[src/rtl/dmem_arbiter.sv]
// Two-master data-memory arbiter: IDLE -> ACCESS -> RESP handshake with one access per two cycles.
// Define DMEM_ARB_RR_EN for round-robin contention; otherwise m0 has fixed priority.
module dmem_arbiter #(
    parameter int DEPTH = 400
) (
    input  logic        clk,
    input  logic        reset_n,

    input  logic        m0_req,
    input  logic        m0_we,
    input  logic [31:0] m0_addr,
    input  logic [31:0] m0_wdata,
    input  logic [1:0]  m0_byte_en,
    input  logic [2:0]  m0_funct3,
    output logic        m0_gnt,
    output logic        m0_done,
    output logic [31:0] m0_rdata,
    output logic        m0_err,

    input  logic        m1_req,
    input  logic        m1_we,
    input  logic [31:0] m1_addr,
    input  logic [31:0] m1_wdata,
    input  logic [1:0]  m1_byte_en,
    input  logic [2:0]  m1_funct3,
    output logic        m1_gnt,
    output logic        m1_done,
    output logic [31:0] m1_rdata,
    output logic        m1_err,

    output logic        d_wr_en,
    output logic [31:0] dAddr,
    output logic [31:0] dWdata,
    output logic [1:0]  byte_en,
    output logic [2:0]  funct3_in,
    input  logic [31:0] dRdata
);

    localparam logic [31:0] DEPTH_W = 32'(DEPTH);

    typedef enum logic [1:0] {IDLE, ACCESS, RESP} state_t;

    state_t      state_q, state_d;

    logic        owner_q;
    logic        we_q;
    logic        oor_q;
    logic [31:0] addr_q;
    logic [31:0] wdata_q;
    logic [1:0]  byte_en_q;
    logic [2:0]  funct3_q;
    logic [31:0] rdata_q [2];

    logic        sel;
    logic        grant_ok;
    logic        in_access;
    logic        sel_we;
    logic [31:0] sel_addr;
    logic [31:0] sel_wdata;
    logic [1:0]  sel_byte_en;
    logic [2:0]  sel_funct3;

`ifdef DMEM_ARB_RR_EN
    logic        last_q;
`endif

    // Winner selection; only meaningful when grant_ok is high.
    always_comb begin
        sel = m1_req;
        if (m0_req && m1_req) begin
`ifdef DMEM_ARB_RR_EN
            sel = ~last_q;
`else
            sel = 1'b0;
`endif
        end
    end

    // Gated by reset_n so no grant (and no capture) is seen while held in reset.
    assign grant_ok = reset_n && (state_q != ACCESS) && (m0_req || m1_req);
    assign in_access = (state_q == ACCESS);

    assign sel_we      = sel ? m1_we      : m0_we;
    assign sel_addr    = sel ? m1_addr    : m0_addr;
    assign sel_wdata   = sel ? m1_wdata   : m0_wdata;
    assign sel_byte_en = sel ? m1_byte_en : m0_byte_en;
    assign sel_funct3  = sel ? m1_funct3  : m0_funct3;

    // State register
    always_ff @(posedge clk or negedge reset_n) begin
        if (!reset_n) begin
            state_q <= IDLE;
        end else begin
            state_q <= state_d;
        end
    end

    // Next-state logic
    always_comb begin
        state_d = state_q;
        case (state_q)
            IDLE:    state_d = grant_ok ? ACCESS : IDLE;
            ACCESS:  state_d = RESP;
            RESP:    state_d = grant_ok ? ACCESS : IDLE;
            default: state_d = IDLE;
        endcase
    end

    // Output logic
    always_comb begin
        m0_gnt    = grant_ok && !sel;
        m1_gnt    = grant_ok && sel;
        m0_done   = (state_q == RESP) && !owner_q;
        m1_done   = (state_q == RESP) && owner_q;
        m0_err    = m0_done && oor_q;
        m1_err    = m1_done && oor_q;
        m0_rdata  = rdata_q[0];
        m1_rdata  = rdata_q[1];
        d_wr_en   = in_access && we_q && !oor_q;
        dAddr     = in_access ? addr_q    : 32'd0;
        dWdata    = in_access ? wdata_q   : 32'd0;
        byte_en   = in_access ? byte_en_q : 2'd0;
        funct3_in = in_access ? funct3_q  : 3'd0;
    end

    // Request capture and per-requester load-data registers
    always_ff @(posedge clk or negedge reset_n) begin
        if (!reset_n) begin
            owner_q    <= 1'b0;
            we_q       <= 1'b0;
            oor_q      <= 1'b0;
            addr_q     <= '0;
            wdata_q    <= '0;
            byte_en_q  <= '0;
            funct3_q   <= '0;
            rdata_q[0] <= '0;
            rdata_q[1] <= '0;
        end else begin
            if (grant_ok) begin
                owner_q   <= sel;
                we_q      <= sel_we;
                oor_q     <= (sel_addr >= DEPTH_W);
                addr_q    <= sel_addr;
                wdata_q   <= sel_wdata;
                byte_en_q <= sel_byte_en;
                funct3_q  <= sel_funct3;
            end
            if (in_access && !we_q) begin
                rdata_q[owner_q] <= oor_q ? 32'd0 : dRdata;
            end
        end
    end

`ifdef DMEM_ARB_RR_EN
    // Reset to m1 so that m0 wins the first contention.
    always_ff @(posedge clk or negedge reset_n) begin
        if (!reset_n) begin
            last_q <= 1'b1;
        end else if (grant_ok) begin
            last_q <= sel;
        end
    end
`endif

endmodule

[config.mk]
export PLATFORM = asap7
export DESIGN_NAME = dmem_arbiter
export DESIGN_NICKNAME = d
export VERILOG_FILES = /design/src/rtl/dmem_arbiter.sv
export SDC_FILE = /design/constraint.sdc
export NUM_CORES = 1
export LEC_CHECK = 0
export CAP_MARGIN = 20
export CELL_PAD_IN_SITES_DETAIL_PLACEMENT = 1
export CELL_PAD_IN_SITES_GLOBAL_PLACEMENT = 2
export CORE_UTILIZATION = 40
export CORNER = TC
export CTS_BUF_LIST = BUFx2_ASAP7_75t_R
export CTS_CLUSTER_DIAMETER = 15
export DETAILED_ROUTE_END_ITERATION = 16
export DONT_BUFFER_PORTS = 1
export GPL_TIMING_DRIVEN = 1
export PLACE_DENSITY = 0.87
export SYNTH_ARGS = -nofsm -noshare
export SYNTH_HDL_FRONTEND = slang
export SYNTH_SLANG_ARGS = --single-unit
[constraint.sdc]
# times in ps, capacitances in fF
create_clock -name clk -period 289 [get_ports clk]
set_input_delay 0 -clock clk [delete_from_list [all_inputs] [get_ports clk]]
set_output_delay 0 -clock clk [all_outputs]
set_load 0.5 [all_outputs]
[asap7_excerpts/config.mk]
# Excerpt of asap7/config.mk
# The design's config.mk overrides what is set with ?=.
export DONT_USE_CELLS          = *x1p*_ASAP7* *xp*_ASAP7*
export DONT_USE_CELLS          += SDF* ICG*
export PLACE_DENSITY ?= 0.60
export MIN_ROUTING_LAYER       ?= M2
export MIN_CLK_ROUTING_LAYER   ?= M4
export MAX_ROUTING_LAYER       ?= M7
[asap7_excerpts/tech.lef]
# Excerpt of asap7/lef/asap7_tech_1x_201209.lef
LAYER M1
  TYPE ROUTING ;
  DIRECTION VERTICAL ;
  PITCH 0.036 ;
  WIDTH 0.018 ;
END M1
LAYER M2
  TYPE ROUTING ;
  DIRECTION HORIZONTAL ;
  WIDTH 0.018 ;
  PITCH 0.045 0.036 ;
END M2
LAYER M3
  TYPE ROUTING ;
  DIRECTION VERTICAL ;
  PITCH 0.036 ;
  WIDTH 0.018 ;
END M3
LAYER M4
  TYPE ROUTING ;
  DIRECTION HORIZONTAL ;
  PITCH 0.048 ;
  WIDTH 0.024 ;
END M4
LAYER M5
  TYPE ROUTING ;
  DIRECTION VERTICAL ;
  PITCH 0.048 ;
  WIDTH 0.024 ;
END M5
LAYER M6
  TYPE ROUTING ;
  DIRECTION HORIZONTAL ;
  PITCH 0.064 ;
  WIDTH 0.032 ;
END M6
LAYER M7
  TYPE ROUTING ;
  DIRECTION VERTICAL ;
  PITCH 0.064 ;
  WIDTH 0.032 ;
  TYPE ROUTING ;
  DIRECTION VERTICAL ;
END M7
# Excerpt of asap7/lef/asap7sc7p5t_28_R_1x_220121a.lef
SITE asap7sc7p5t
  CLASS CORE ;
  SIZE 0.054 BY 0.270 ;
END asap7sc7p5t
[asap7_excerpts/setRC.tcl]
# Excerpt of asap7/setRC.tcl
# kohm/um and fF/um, for estimates until the routed wires are extracted.
set_layer_rc -layer M2 -resistance 4.62311E-02 -capacitance 1.84542E-01
set_layer_rc -layer M3 -resistance 3.63251E-02 -capacitance 1.53955E-01
set_layer_rc -layer M4 -resistance 2.03083E-02 -capacitance 1.89434E-01
set_layer_rc -layer M5 -resistance 1.93005E-02 -capacitance 1.71593E-01
set_layer_rc -layer M6 -resistance 1.18619E-02 -capacitance 1.76146E-01
set_layer_rc -layer M7 -resistance 1.25311E-02 -capacitance 1.47030E-01
set_wire_rc -signal -resistance 3.23151E-02 -capacitance 1.73323E-01
set_wire_rc -clock -resistance 5.13971E-02 -capacitance 1.44549E-01
[asap7_excerpts/cells.lib]
/* An excerpt, not the whole library; the values are those that the flow read. Cells: for some kinds
   of gate, the type with the most instances after synthesis. Some cells of the worst setup path
   after layout are included. Some of that path's arcs have their delay table, with only the index
   points near the path's slews and loads. Of an arc's conditions, only those that set its delay on
   the path are kept. Further tables are examples, with their first few index points only. Units and
   nominal conditions, the same in each file, are given once. Other cells, attributes and tables are
   omitted. */
/* asap7/lib/NLDM/asap7sc7p5t_AO_RVT_TT_nldm_211120.lib.gz */
library (asap7sc7p5t_AO_RVT_TT_nldm_211120) {
  delay_model : table_lookup;
  capacitive_load_unit (1,ff);
  leakage_power_unit : "1pW";
  time_unit : "1ps";
  voltage_unit : "1V";
  nom_temperature : 25;
  nom_voltage : 0.7;
  operating_conditions (PVT_0P7V_25C) {
    process : 1;
    temperature : 25;
    voltage : 0.7;
  }
  lu_table_template (delay_template_7x7_x1) {
    variable_1 : input_net_transition;
    variable_2 : total_output_net_capacitance;
  }
  cell (AOI21x1_ASAP7_75t_R) {
    area : 0.11664;
    pin (Y) {
      direction : output;
      function : "(!A1 * !B) + (!A2 * !B)";
      timing () {
        related_pin : "B";
        timing_sense : negative_unate;
        timing_type : combinational;
        when : "(A1 * !A2)";
        cell_rise (delay_template_7x7_x1) {
          index_1 ("10, 20, 40");
          index_2 ("0.36, 0.72");
          values ( \
            "10.3047, 11.7541", \
            "13.0771, 14.8806", \
            "16.8376, 19.17" \
          );
        }
      }
    }
    pin (A1) {
      direction : input;
      capacitance : 1.11252;
      rise_capacitance : 1.09883;
      fall_capacitance : 1.11252;
    }
    pin (A2) {
      direction : input;
      capacitance : 0.963289;
      rise_capacitance : 0.963289;
      fall_capacitance : 0.962465;
    }
    pin (B) {
      direction : input;
      capacitance : 1.13437;
      rise_capacitance : 1.13437;
      fall_capacitance : 1.1324;
    }
  }
}
/* asap7/lib/NLDM/asap7sc7p5t_INVBUF_RVT_TT_nldm_220122.lib.gz */
library (asap7sc7p5t_INVBUF_RVT_TT_nldm_211120) {
  lu_table_template (delay_template_7x7_x1) {
    variable_1 : input_net_transition;
    variable_2 : total_output_net_capacitance;
  }
  cell (INVx1_ASAP7_75t_R) {
    area : 0.04374;
    leakage_power () {
      value : 51.1588;
    }
    pin (Y) {
      direction : output;
      function : "!A";
    }
    pin (A) {
      direction : input;
      capacitance : 0.619928;
      rise_capacitance : 0.619928;
      fall_capacitance : 0.619647;
    }
  }
  cell (INVx2_ASAP7_75t_R) {
    area : 0.05832;
    pin (Y) {
      direction : output;
      function : "!A";
      timing () {
        related_pin : "A";
        timing_sense : negative_unate;
        timing_type : combinational;
        cell_rise (delay_template_7x7_x1) {
          index_1 ("20, 40");
          index_2 ("1.44, 2.88");
          values ( \
            "11.0707, 14.8192", \
            "14.8689, 20.0835" \
          );
        }
      }
    }
    pin (A) {
      direction : input;
      capacitance : 1.19281;
      rise_capacitance : 1.19281;
      fall_capacitance : 1.19161;
    }
  }
}
/* asap7/lib/NLDM/asap7sc7p5t_OA_RVT_TT_nldm_211120.lib.gz */
library (asap7sc7p5t_OA_RVT_TT_nldm_211120) {
  lu_table_template (delay_template_7x7_x1) {
    variable_1 : input_net_transition;
    variable_2 : total_output_net_capacitance;
  }
  cell (OA211x2_ASAP7_75t_R) {
    area : 0.11664;
    pin (Y) {
      direction : output;
      function : "(A1 * B * C) + (A2 * B * C)";
      timing () {
        related_pin : "C";
        timing_sense : positive_unate;
        timing_type : combinational;
        when : "(A1 * A2 * B)";
        cell_fall (delay_template_7x7_x1) {
          index_1 ("80, 160");
          index_2 ("1.44, 2.88");
          values ( \
            "64.0913, 68.2256", \
            "86.499, 91.0953" \
          );
        }
      }
    }
    pin (A1) {
      direction : input;
      capacitance : 0.488092;
      rise_capacitance : 0.483123;
      fall_capacitance : 0.488092;
    }
    pin (A2) {
      direction : input;
      capacitance : 0.516908;
      rise_capacitance : 0.516651;
      fall_capacitance : 0.516908;
    }
    pin (B) {
      direction : input;
      capacitance : 0.393812;
      rise_capacitance : 0.393812;
      fall_capacitance : 0.387549;
    }
    pin (C) {
      direction : input;
      capacitance : 0.404454;
      rise_capacitance : 0.404454;
      fall_capacitance : 0.395856;
    }
  }
}
/* asap7/lib/NLDM/asap7sc7p5t_SEQ_RVT_TT_nldm_220123.lib */
library (asap7sc7p5t_SEQ_RVT_TT_nldm_220123) {
  lu_table_template (delay_template_7x7) {
    variable_1 : input_net_transition;
    variable_2 : total_output_net_capacitance;
  }
  power_lut_template (passive_power_template_7x1) {
    variable_1 : input_transition_time;
  }
  cell (DFFASRHQNx1_ASAP7_75t_R) {
    area : 0.37908;
    leakage_power () {
      value : 288.555;
    }
    pin (QN) {
      direction : output;
      function : "IQN";
      timing () {
        related_pin : "CLK";
        timing_sense : non_unate;
        timing_type : rising_edge;
        cell_fall (delay_template_7x7) {
          index_1 ("20, 40, 80");
          index_2 ("1.44, 2.88");
          values ( \
            "63.2169, 72.3062", \
            "68.8819, 77.9739", \
            "77.1001, 86.1947" \
          );
        }
      }
    }
    pin (CLK) {
      direction : input;
      capacitance : 0.462899;
      rise_capacitance : 0.462899;
      fall_capacitance : 0.461096;
      internal_power () {
        when : "(!D * !RESETN * !SETN * !QN)";
        rise_power (passive_power_template_7x1) {
          index_1 ("5, 10");
          values ( \
            "0.267014, 0.264108" \
          );
        }
      }
    }
    pin (D) {
      direction : input;
      capacitance : 0.561679;
      rise_capacitance : 0.561679;
      fall_capacitance : 0.558755;
    }
    pin (RESETN) {
      direction : input;
      capacitance : 0.73979;
      rise_capacitance : 0.73979;
      fall_capacitance : 0.737324;
    }
    pin (SETN) {
      direction : input;
      capacitance : 1.07945;
      rise_capacitance : 1.07724;
      fall_capacitance : 1.07945;
    }
    ff (IQN,IQNN) {
      clear : "!SETN";
      clocked_on : "CLK";
      next_state : "!D";
      preset : "!RESETN";
    }
  }
}
/* asap7/lib/NLDM/asap7sc7p5t_SIMPLE_RVT_TT_nldm_211120.lib.gz */
library (asap7sc7p5t_SIMPLE_RVT_TT_nldm_211120) {
  lu_table_template (delay_template_7x7_x1) {
    variable_1 : input_net_transition;
    variable_2 : total_output_net_capacitance;
  }
  power_lut_template (power_template_7x7_x1) {
    variable_1 : input_transition_time;
    variable_2 : total_output_net_capacitance;
  }
  cell (NAND2x2_ASAP7_75t_R) {
    area : 0.1458;
    pin (Y) {
      direction : output;
      function : "(!A) + (!B)";
      timing () {
        related_pin : "B";
        timing_sense : negative_unate;
        timing_type : combinational;
        cell_fall (delay_template_7x7_x1) {
          index_1 ("20, 40");
          index_2 ("5.76, 11.52, 23.04");
          values ( \
            "17.8812, 26.0806, 42.7069", \
            "23.338, 32.9277, 49.4609" \
          );
        }
      }
    }
    pin (A) {
      direction : input;
      capacitance : 1.92205;
      rise_capacitance : 1.92205;
      fall_capacitance : 1.84754;
    }
    pin (B) {
      direction : input;
      capacitance : 2.03952;
      rise_capacitance : 2.03814;
      fall_capacitance : 2.03952;
    }
  }
  cell (NOR2x1_ASAP7_75t_R) {
    area : 0.08748;
    leakage_power () {
      value : 82.0628;
    }
    pin (Y) {
      direction : output;
      function : "(!A * !B)";
      internal_power () {
        related_pin : "B";
        rise_power (power_template_7x7_x1) {
          index_1 ("5, 10");
          index_2 ("0.72, 1.44, 2.88");
          values ( \
            "0.228081, 0.232551, 0.235763", \
            "0.22085, 0.227728, 0.229636" \
          );
        }
      }
    }
    pin (A) {
      direction : input;
      capacitance : 1.00136;
      rise_capacitance : 0.963743;
      fall_capacitance : 1.00136;
    }
    pin (B) {
      direction : input;
      capacitance : 1.01718;
      rise_capacitance : 1.01718;
      fall_capacitance : 1.01471;
    }
  }
}
# ---- Word-level counts from Yosys, hierarchy flattened
# Index checks and enable logic that the tools add are counted.
dict set report word_totals {
  register_bits 138
  inputBits 176
  output_inout_bits 140
  word_cells 53
}
dict set report classes {
  magnitude_cmp 3
  eq_ne 3
  mux 16
  n_bitwise 1
  n_reduce_logical 20
}
# op n
set op_table {}
lappend op_table {{$mux 32} 6}
lappend op_table {{$bwmux 64} 1}
lappend op_table {{$demux 32 s1} 1}
lappend op_table {{$ge 32x9->1 const B} 1}
lappend op_table {{$logic_and 1x1->1} 13}
lappend op_table {{$mux 3} 2}
lappend op_table {{$logic_not 1->1} 4}
lappend op_table {{$mux 2} 2}
lappend op_table {{$pmux 2 s2} 1}
lappend op_table {{$mux 1} 3}
lappend op_table {{$eq 2x1->1 const B} 1}
lappend op_table {{$eq 2x2->1 const B} 1}
lappend op_table {{$ge 2x2->1 const B} 1}
lappend op_table {{$logic_not 2->1} 1}
lappend op_table {{$lt 2x1->1 const B} 1}
lappend op_table {{$ne 2x1->1 const B} 1}
lappend op_table {{$not 1->2} 1}
lappend op_table {{$reduce_or 2->1} 1}
lappend op_table {{$logic_or 1x1->1} 1}

# ---- Longest topological paths before layout
dict set report logic_depth {
  depth_word 6
  depth_mapped 8
}

# ---- Worst setup path before layout
# No wires, ideal clock.
dict set report synth_timing {
  kind {reg2reg}
  from {register state_q[0]}
  to {register addr_q[0]}
  setup_time_ps 25.8
  t_arrival_ps 225.8
  slack_ps 37.4
  stages_incl_launch_ff 8
  synth_period_minus_slack_ps 251.6
  cell_sequence {DFFASRHQNx1 > INVx2 > NAND2x2 > BUFx4f > AND2x4 > BUFx2 > OA211x2 > AOI21x1}
}
dict set report synth_between {
  elab_chain_len 3
}
# element line_no
set synth_rtl {}
lappend synth_rtl {{start: declaration} 43} ;# state_t state_q, state_d;
lappend synth_rtl {{start signal: assignment} 94} ;# state_q <= state_d;
lappend synth_rtl {{$ne 2x1->1} 80} ;# assign grant_ok = reset_n && (state_q != ACCESS) && (m0_req || m1_req);
lappend synth_rtl {{$logic_and 1x1->1 (2 in a row)} 80}
lappend synth_rtl {{end signal: assignment} 143} ;# addr_q <= sel_addr;
lappend synth_rtl {{end: declaration} 48} ;# logic [31:0] addr_q;
# No other way between the ends.
# A chain may end at the register's enable or synchronous reset.

# ---- Worst setup path after layout
dict set report layout_timing {
  from {register state_q[0]}
  to {register wdata_q[29]}
}
dict set report layout_between {
  elab_chain_len 3
}
# element line_no
set layout_rtl {}
lappend layout_rtl {{$ne 2x1->1} 80}
lappend layout_rtl {{$logic_and 1x1->1 (2 in a row)} 80}
lappend layout_rtl {{end signal: assignment} 144} ;# wdata_q <= sel_wdata;
lappend layout_rtl {{end: declaration} 49} ;# logic [31:0] wdata_q;
# No other way between the ends.

# ---- The excerpt's cells in the synthesized netlist
# lib_cell n total_area_um2
set synth_cell_usage {}
lappend synth_cell_usage {INVx1 141 6.167}
lappend synth_cell_usage {DFFASRHQNx1 138 52.313}
lappend synth_cell_usage {NOR2x1 132 11.547}
lappend synth_cell_usage {OA211x2 70 8.165}
lappend synth_cell_usage {AOI21x1 69 8.048}
lappend synth_cell_usage {NAND2x2 3 0.437}
lappend synth_cell_usage {INVx2 2 0.117}
lappend synth_cell_usage {{types not in the excerpt (17)} 263 23.401}
lappend synth_cell_usage {{all cells} 818 110.196}

# ---- Worst setup path after layout, arc by arc
# Extracted parasitics: loads include the wires, and delays are computed at the effective capacitance, not at the whole load.
dict set report layout_path_start {
  kind {reg2reg}
  launch_clock_arrival_ps 83.4
}
# lib_cell arc edge_in_out input_wire_delay_ps in_slew_ps fanout output_load_fF cell_delay_ps t_out_ps
set layout_arcs {}
lappend layout_arcs {DFFASRHQNx1 {CLK -> QN} {rise -> fall} 0.0 33.8 2 2.11 71.3 154.7}
lappend layout_arcs {INVx2 {A -> Y} {fall -> rise} 0.2 33.4 2 2.77 17.8 172.8}
lappend layout_arcs {NAND2x2 {B -> Y} {rise -> fall} 0.2 20.7 8 10.85 24.8 197.8}
lappend layout_arcs {AND2x6 {A -> Y} {fall -> fall} 1.2 43.1 70 43.48 42.8 241.8}
lappend layout_arcs {OA211x2 {C -> Y} {fall -> fall} 45.6 149.4 1 1.81 84.6 372.0}
lappend layout_arcs {AOI21x1 {B -> Y} {fall -> rise} 0.4 21.0 1 0.72 15.1 387.5}
dict set report layout_capture {
  t_arrival_ps 387.5
  required_time_ps 354.2
  slack_ps -33.3
}

==> results.md <==
| Step | Metric | Reported |
|:---|:---|:---|
| setup path | Arrival @ worst endpoint | 388 ps |
| die | I/O pin count | 316 |
| sta | Unrepaired setup endpoints after global routing | true |
| detailed routing | Post-Route WL | 3810 um |
| grt | First-pass GRT wire length | 4670 um |
| sta | Hold WS | -38.8 ps |
| final layout | Growth of design area from synthesis to finish | 40.1% |
| clocking | Buffer type at the clock tree root | BUFx2_ASAP7_75t_R |
| setup path | Startpoint of the worst register-to-register path | state_q[0] |
| setup path | Worst Setup End Kind | flop |
| synth | Proportion of synthesized chip area in sequential cells | 0.475 |
| clocking | Cts bufs inserted | 17 |
| final layout | Fill cell count | 2100 |
| sta | Setup slack after layout | -33.3 ps |
| sta | Min Clock Period, post-route | 322 ps |
| detailed routing | Number of remaining DRC errors | 0 |
| setup path | Capture point of the critical path | wdata_q[29] |
| setup path | Setup crit start kind | flop |
| setup path | Register-to-Register Setup Slack | -33 ps |
| final layout | Final core occ | 0.567 |
| setup path | Crit path max fanout | 70 |
| detailed routing | Routed wire length per instance | 2.47 um |
| clocking | Max H-tree Level | 4 |
| clocking | Clock transition time at the flip-flop clock pins of the worst setup and hold paths | 42 ps |
| final layout | Number of nets in the layout | 1586 |
| clocking | Number of buffers between clock root and the deepest sink | 2 |
| die | DIE AREA | 346 sq um |
| grt | Via count of the first global-routing pass | 8475 |
| grt | Total global routing overflow | 0 |
| place | Routability Congestion | 0.545 |
| detailed routing | DR vias/cell | 6.64 |
| sta | Final Hold Vio Count | 74 |
| die | Die outline height | 18.6 um |
| pwr | VDD IR max | 0.00399 V |
| final layout | Top library cells by usage in the layout, fill and taps aside | BUFx2_ASAP7_75t_R (492), INVx1_ASAP7_75t_R (141), DFFASRHQNx1_ASAP7_75t_R (138), TIEHIx1_ASAP7_75t_R (138), NOR2x1_ASAP7_75t_R (132) |
| clocking | Clock latency on the worst-skew pair | 86 ps |
| place | Hpwl dp | 2010 um |
| place | Setup slack after placement | 2.03 ps |
| detailed routing | Pre-Repair DR Iteration Count | 4 |
| sta | Final Setup Violations | 59 |
| sta | Final Slew Violations | 66 |
| grt | Pin count of the biggest net entering global routing | 139 |
| outcome | Result of the run | complete, but fails checks |
| detailed routing | Remaining number of nets flagged by the antenna check after routing | 0 |
| synth | Netlist area before placement | 110 sq um |
| pwr | Power density of the placed cells | 7770 nW/um^2 |
| sta | Slew at the pin closest to its max-slew limit | 440 ps |
| die | Core footprint | 272 sq um |
| setup path | Required time worst endpoint | 354 ps |
| final layout | Leading cell type in the layout, fill and taps excluded | BUFx2_ASAP7_75t_R |
| setup path | R2r worst-path depth | 5 |
| synth | Gate count after technology mapping | 818 |
| hold path | Hold Crit Depth | 5 |
| detailed routing | Initial DRC Count | 232 |
| clocking | CTS tree | built |
| clocking | Number of clock sinks seen by CTS | 138 |
| outcome | Violations in the final reports | negative hold slack, max-slew violations, negative setup slack |
| die | Initial core utilization | 0.405 |
| job | # Max-Cap Violations | 0 |
| synth | Distinct cell type count of the synthesized netlist | 24 |
| sta | Skew final | 7.99 ps |
| grt | Global router's overall resource usage | 0.107 |
| sta | Upper clock frequency limit | 3100 MHz |
| synth | Avg Inst Size Synth | 0.135 sq um |
| synth | Ranking of synthesized cells by area | DFFASRHQNx1_ASAP7_75t_R (47%), NOR2x1_ASAP7_75t_R (10%), OA211x2_ASAP7_75t_R (7.4%) |
| synth | Area fraction of the dominant cell type after synthesis | 0.475 |
| synth | Flip-flop and latch count after synthesis | 138 |
| hold path | Worst hold path class | in2reg |
| synth | Post-synth top area cell | DFFASRHQNx1_ASAP7_75t_R |
| sta | Final setup TNS | -1236 ps |
| final layout | Fraction of layout cells with a size suffix above 1 | 0.450 |
| setup path | FF-to-FF End | wdata_q[29] |
| setup path | Timing startpoint of the critical path | state_q[0] |
| pwr | Cell leakage power | 116 nW |
| die | Placement row count | 61 |
| synth | Count of yosys warnings during synthesis | 1 |
| sta | Final worst-path cycle share | 1.12 |
| detailed routing | Count of vias placed by the detailed router | 10200 |
| sta | Worst max-slew margin expressed relative to the limit | -0.374 |
| place | PortBufs | 0 |
| die | Floorplan die width | 18.6 um |
| setup path | Start-to-end type of the worst setup path | reg2reg |
| final layout | Number of antenna cells inserted | 0 |
[sequential cells by signal (all words and copies together) (netlist names)]
name / cells
we_q: 1
oor_q: 1
m0_rdata: 32
m1_rdata: 32
byte_en_q: 2
state_q: 2
addr_q: 32
wdata_q: 32
owner_q: 1
funct3_q: 3
[worst min-delay path by stage]
| stage | slack [ps] | endpoint | start |
|---|---|---|---|
| CTS | -75 | addr_q[2] | m0_addr[2] |
| global placement | -17 | wdata_q[21] | reset_n |
| global route | -46 | addr_q[26] | m1_addr[26] |
| finish | -39 | wdata_q[1] | m1_wdata[1] |
| detailed placement | -19 | wdata_q[21] | reset_n |
| floorplan | -21 | addr_q[0] | reset_n |
[per-layer routing]
layer  global-route usage  share of wire  wire, um
M7                      0         0.0037        14
M6                      0        0.00026         1
M5                 0.0416          0.056       214
M4                 0.0617           0.12       458
M3                  0.211           0.51      1940
M2                  0.217           0.31      1190
[worst max-delay path, cell delays in order, from the launching register on]
cell                     delay (ps)
DFFASRHQNx1_ASAP7_75t_R          71
INVx2_ASAP7_75t_R                18
NAND2x2_ASAP7_75t_R              25
AND2x6_ASAP7_75t_R               43
OA211x2_ASAP7_75t_R              85
AOI21x1_ASAP7_75t_R              15
[synth_stat cells]
cell and instances:
AND2x2_ASAP7_75t_R 37, AND2x4_ASAP7_75t_R 1, AND3x1_ASAP7_75t_R 9, AND4x1_ASAP7_75t_R 2, AO21x1_ASAP7_75t_R 67, AOI21x1_ASAP7_75t_R 69
BUFx2_ASAP7_75t_R 32, BUFx3_ASAP7_75t_R 15, BUFx4f_ASAP7_75t_R 1, BUFx6f_ASAP7_75t_R 6, DFFASRHQNx1_ASAP7_75t_R 138, INVx1_ASAP7_75t_R 141
INVx2_ASAP7_75t_R 2, INVx3_ASAP7_75t_R 1, NAND2x1_ASAP7_75t_R 69, NAND2x2_ASAP7_75t_R 3, NOR2x1_ASAP7_75t_R 132, OA211x2_ASAP7_75t_R 70
OA21x2_ASAP7_75t_R 3, OA31x2_ASAP7_75t_R 1, OR3x1_ASAP7_75t_R 2, OR4x1_ASAP7_75t_R 13, OR5x1_ASAP7_75t_R 3, TIEHIx1_ASAP7_75t_R 1
[cell type report]
class	instances	area, sq um	share of cell area
Tap cell	122	3.56	0.0230
Sequential cell	138	52.3	0.339
Timing Repair Buffer	490	37.0	0.240
Multi-Input combinational cell	481	46.9	0.304
Inverter	144	6.36	0.0412
Tie cell	138	6.04	0.0391
Clock buffer	21	1.53	0.00992
Clock inverter	9	0.642	0.00416
[cells by family after synthesis]
family / Yosys count / synth area share
other: 1 / 0.000397
flip-flops: 138 / 0.475
AO/OA/AOI/OAI: 210 / 0.205
buffers and inverters: 198 / 0.0998
AND/OR/NAND/NOR: 271 / 0.220
[what timing repair did]
action	4_1_cts	5_1_grt
setup buffers	1	1
cloned	0	1
setup endpoints to repair	58	114
hold endpoints to repair	275	104
pin swaps	1	3
hold buffers	214	259
[per-stage QoR]
step | hold WS, ps | total power [mW] | std cells | instance area (sq um)
after global placement | -17.5 | 0.778 | 1037 | 117
after detailed placement | -18.5 | 0.781 | 1037 | 117
final | -38.8 | 1.20 | 1543 | 154
after CTS | -75.3 | 1.12 | 1282 | 135
after floorplan | -21.2 | 0.758 | 955 | 116
after global routing | -46.5 | 1.24 | 1543 | 154
[report_power, final]
group	switching [mW]	total [mW]	internal [mW]
clock	0.208	0.291	0.0834
sequential	0.0649	0.566	0.501
combinational	0.176	0.343	0.167
(Power assumes the default switching activity.)
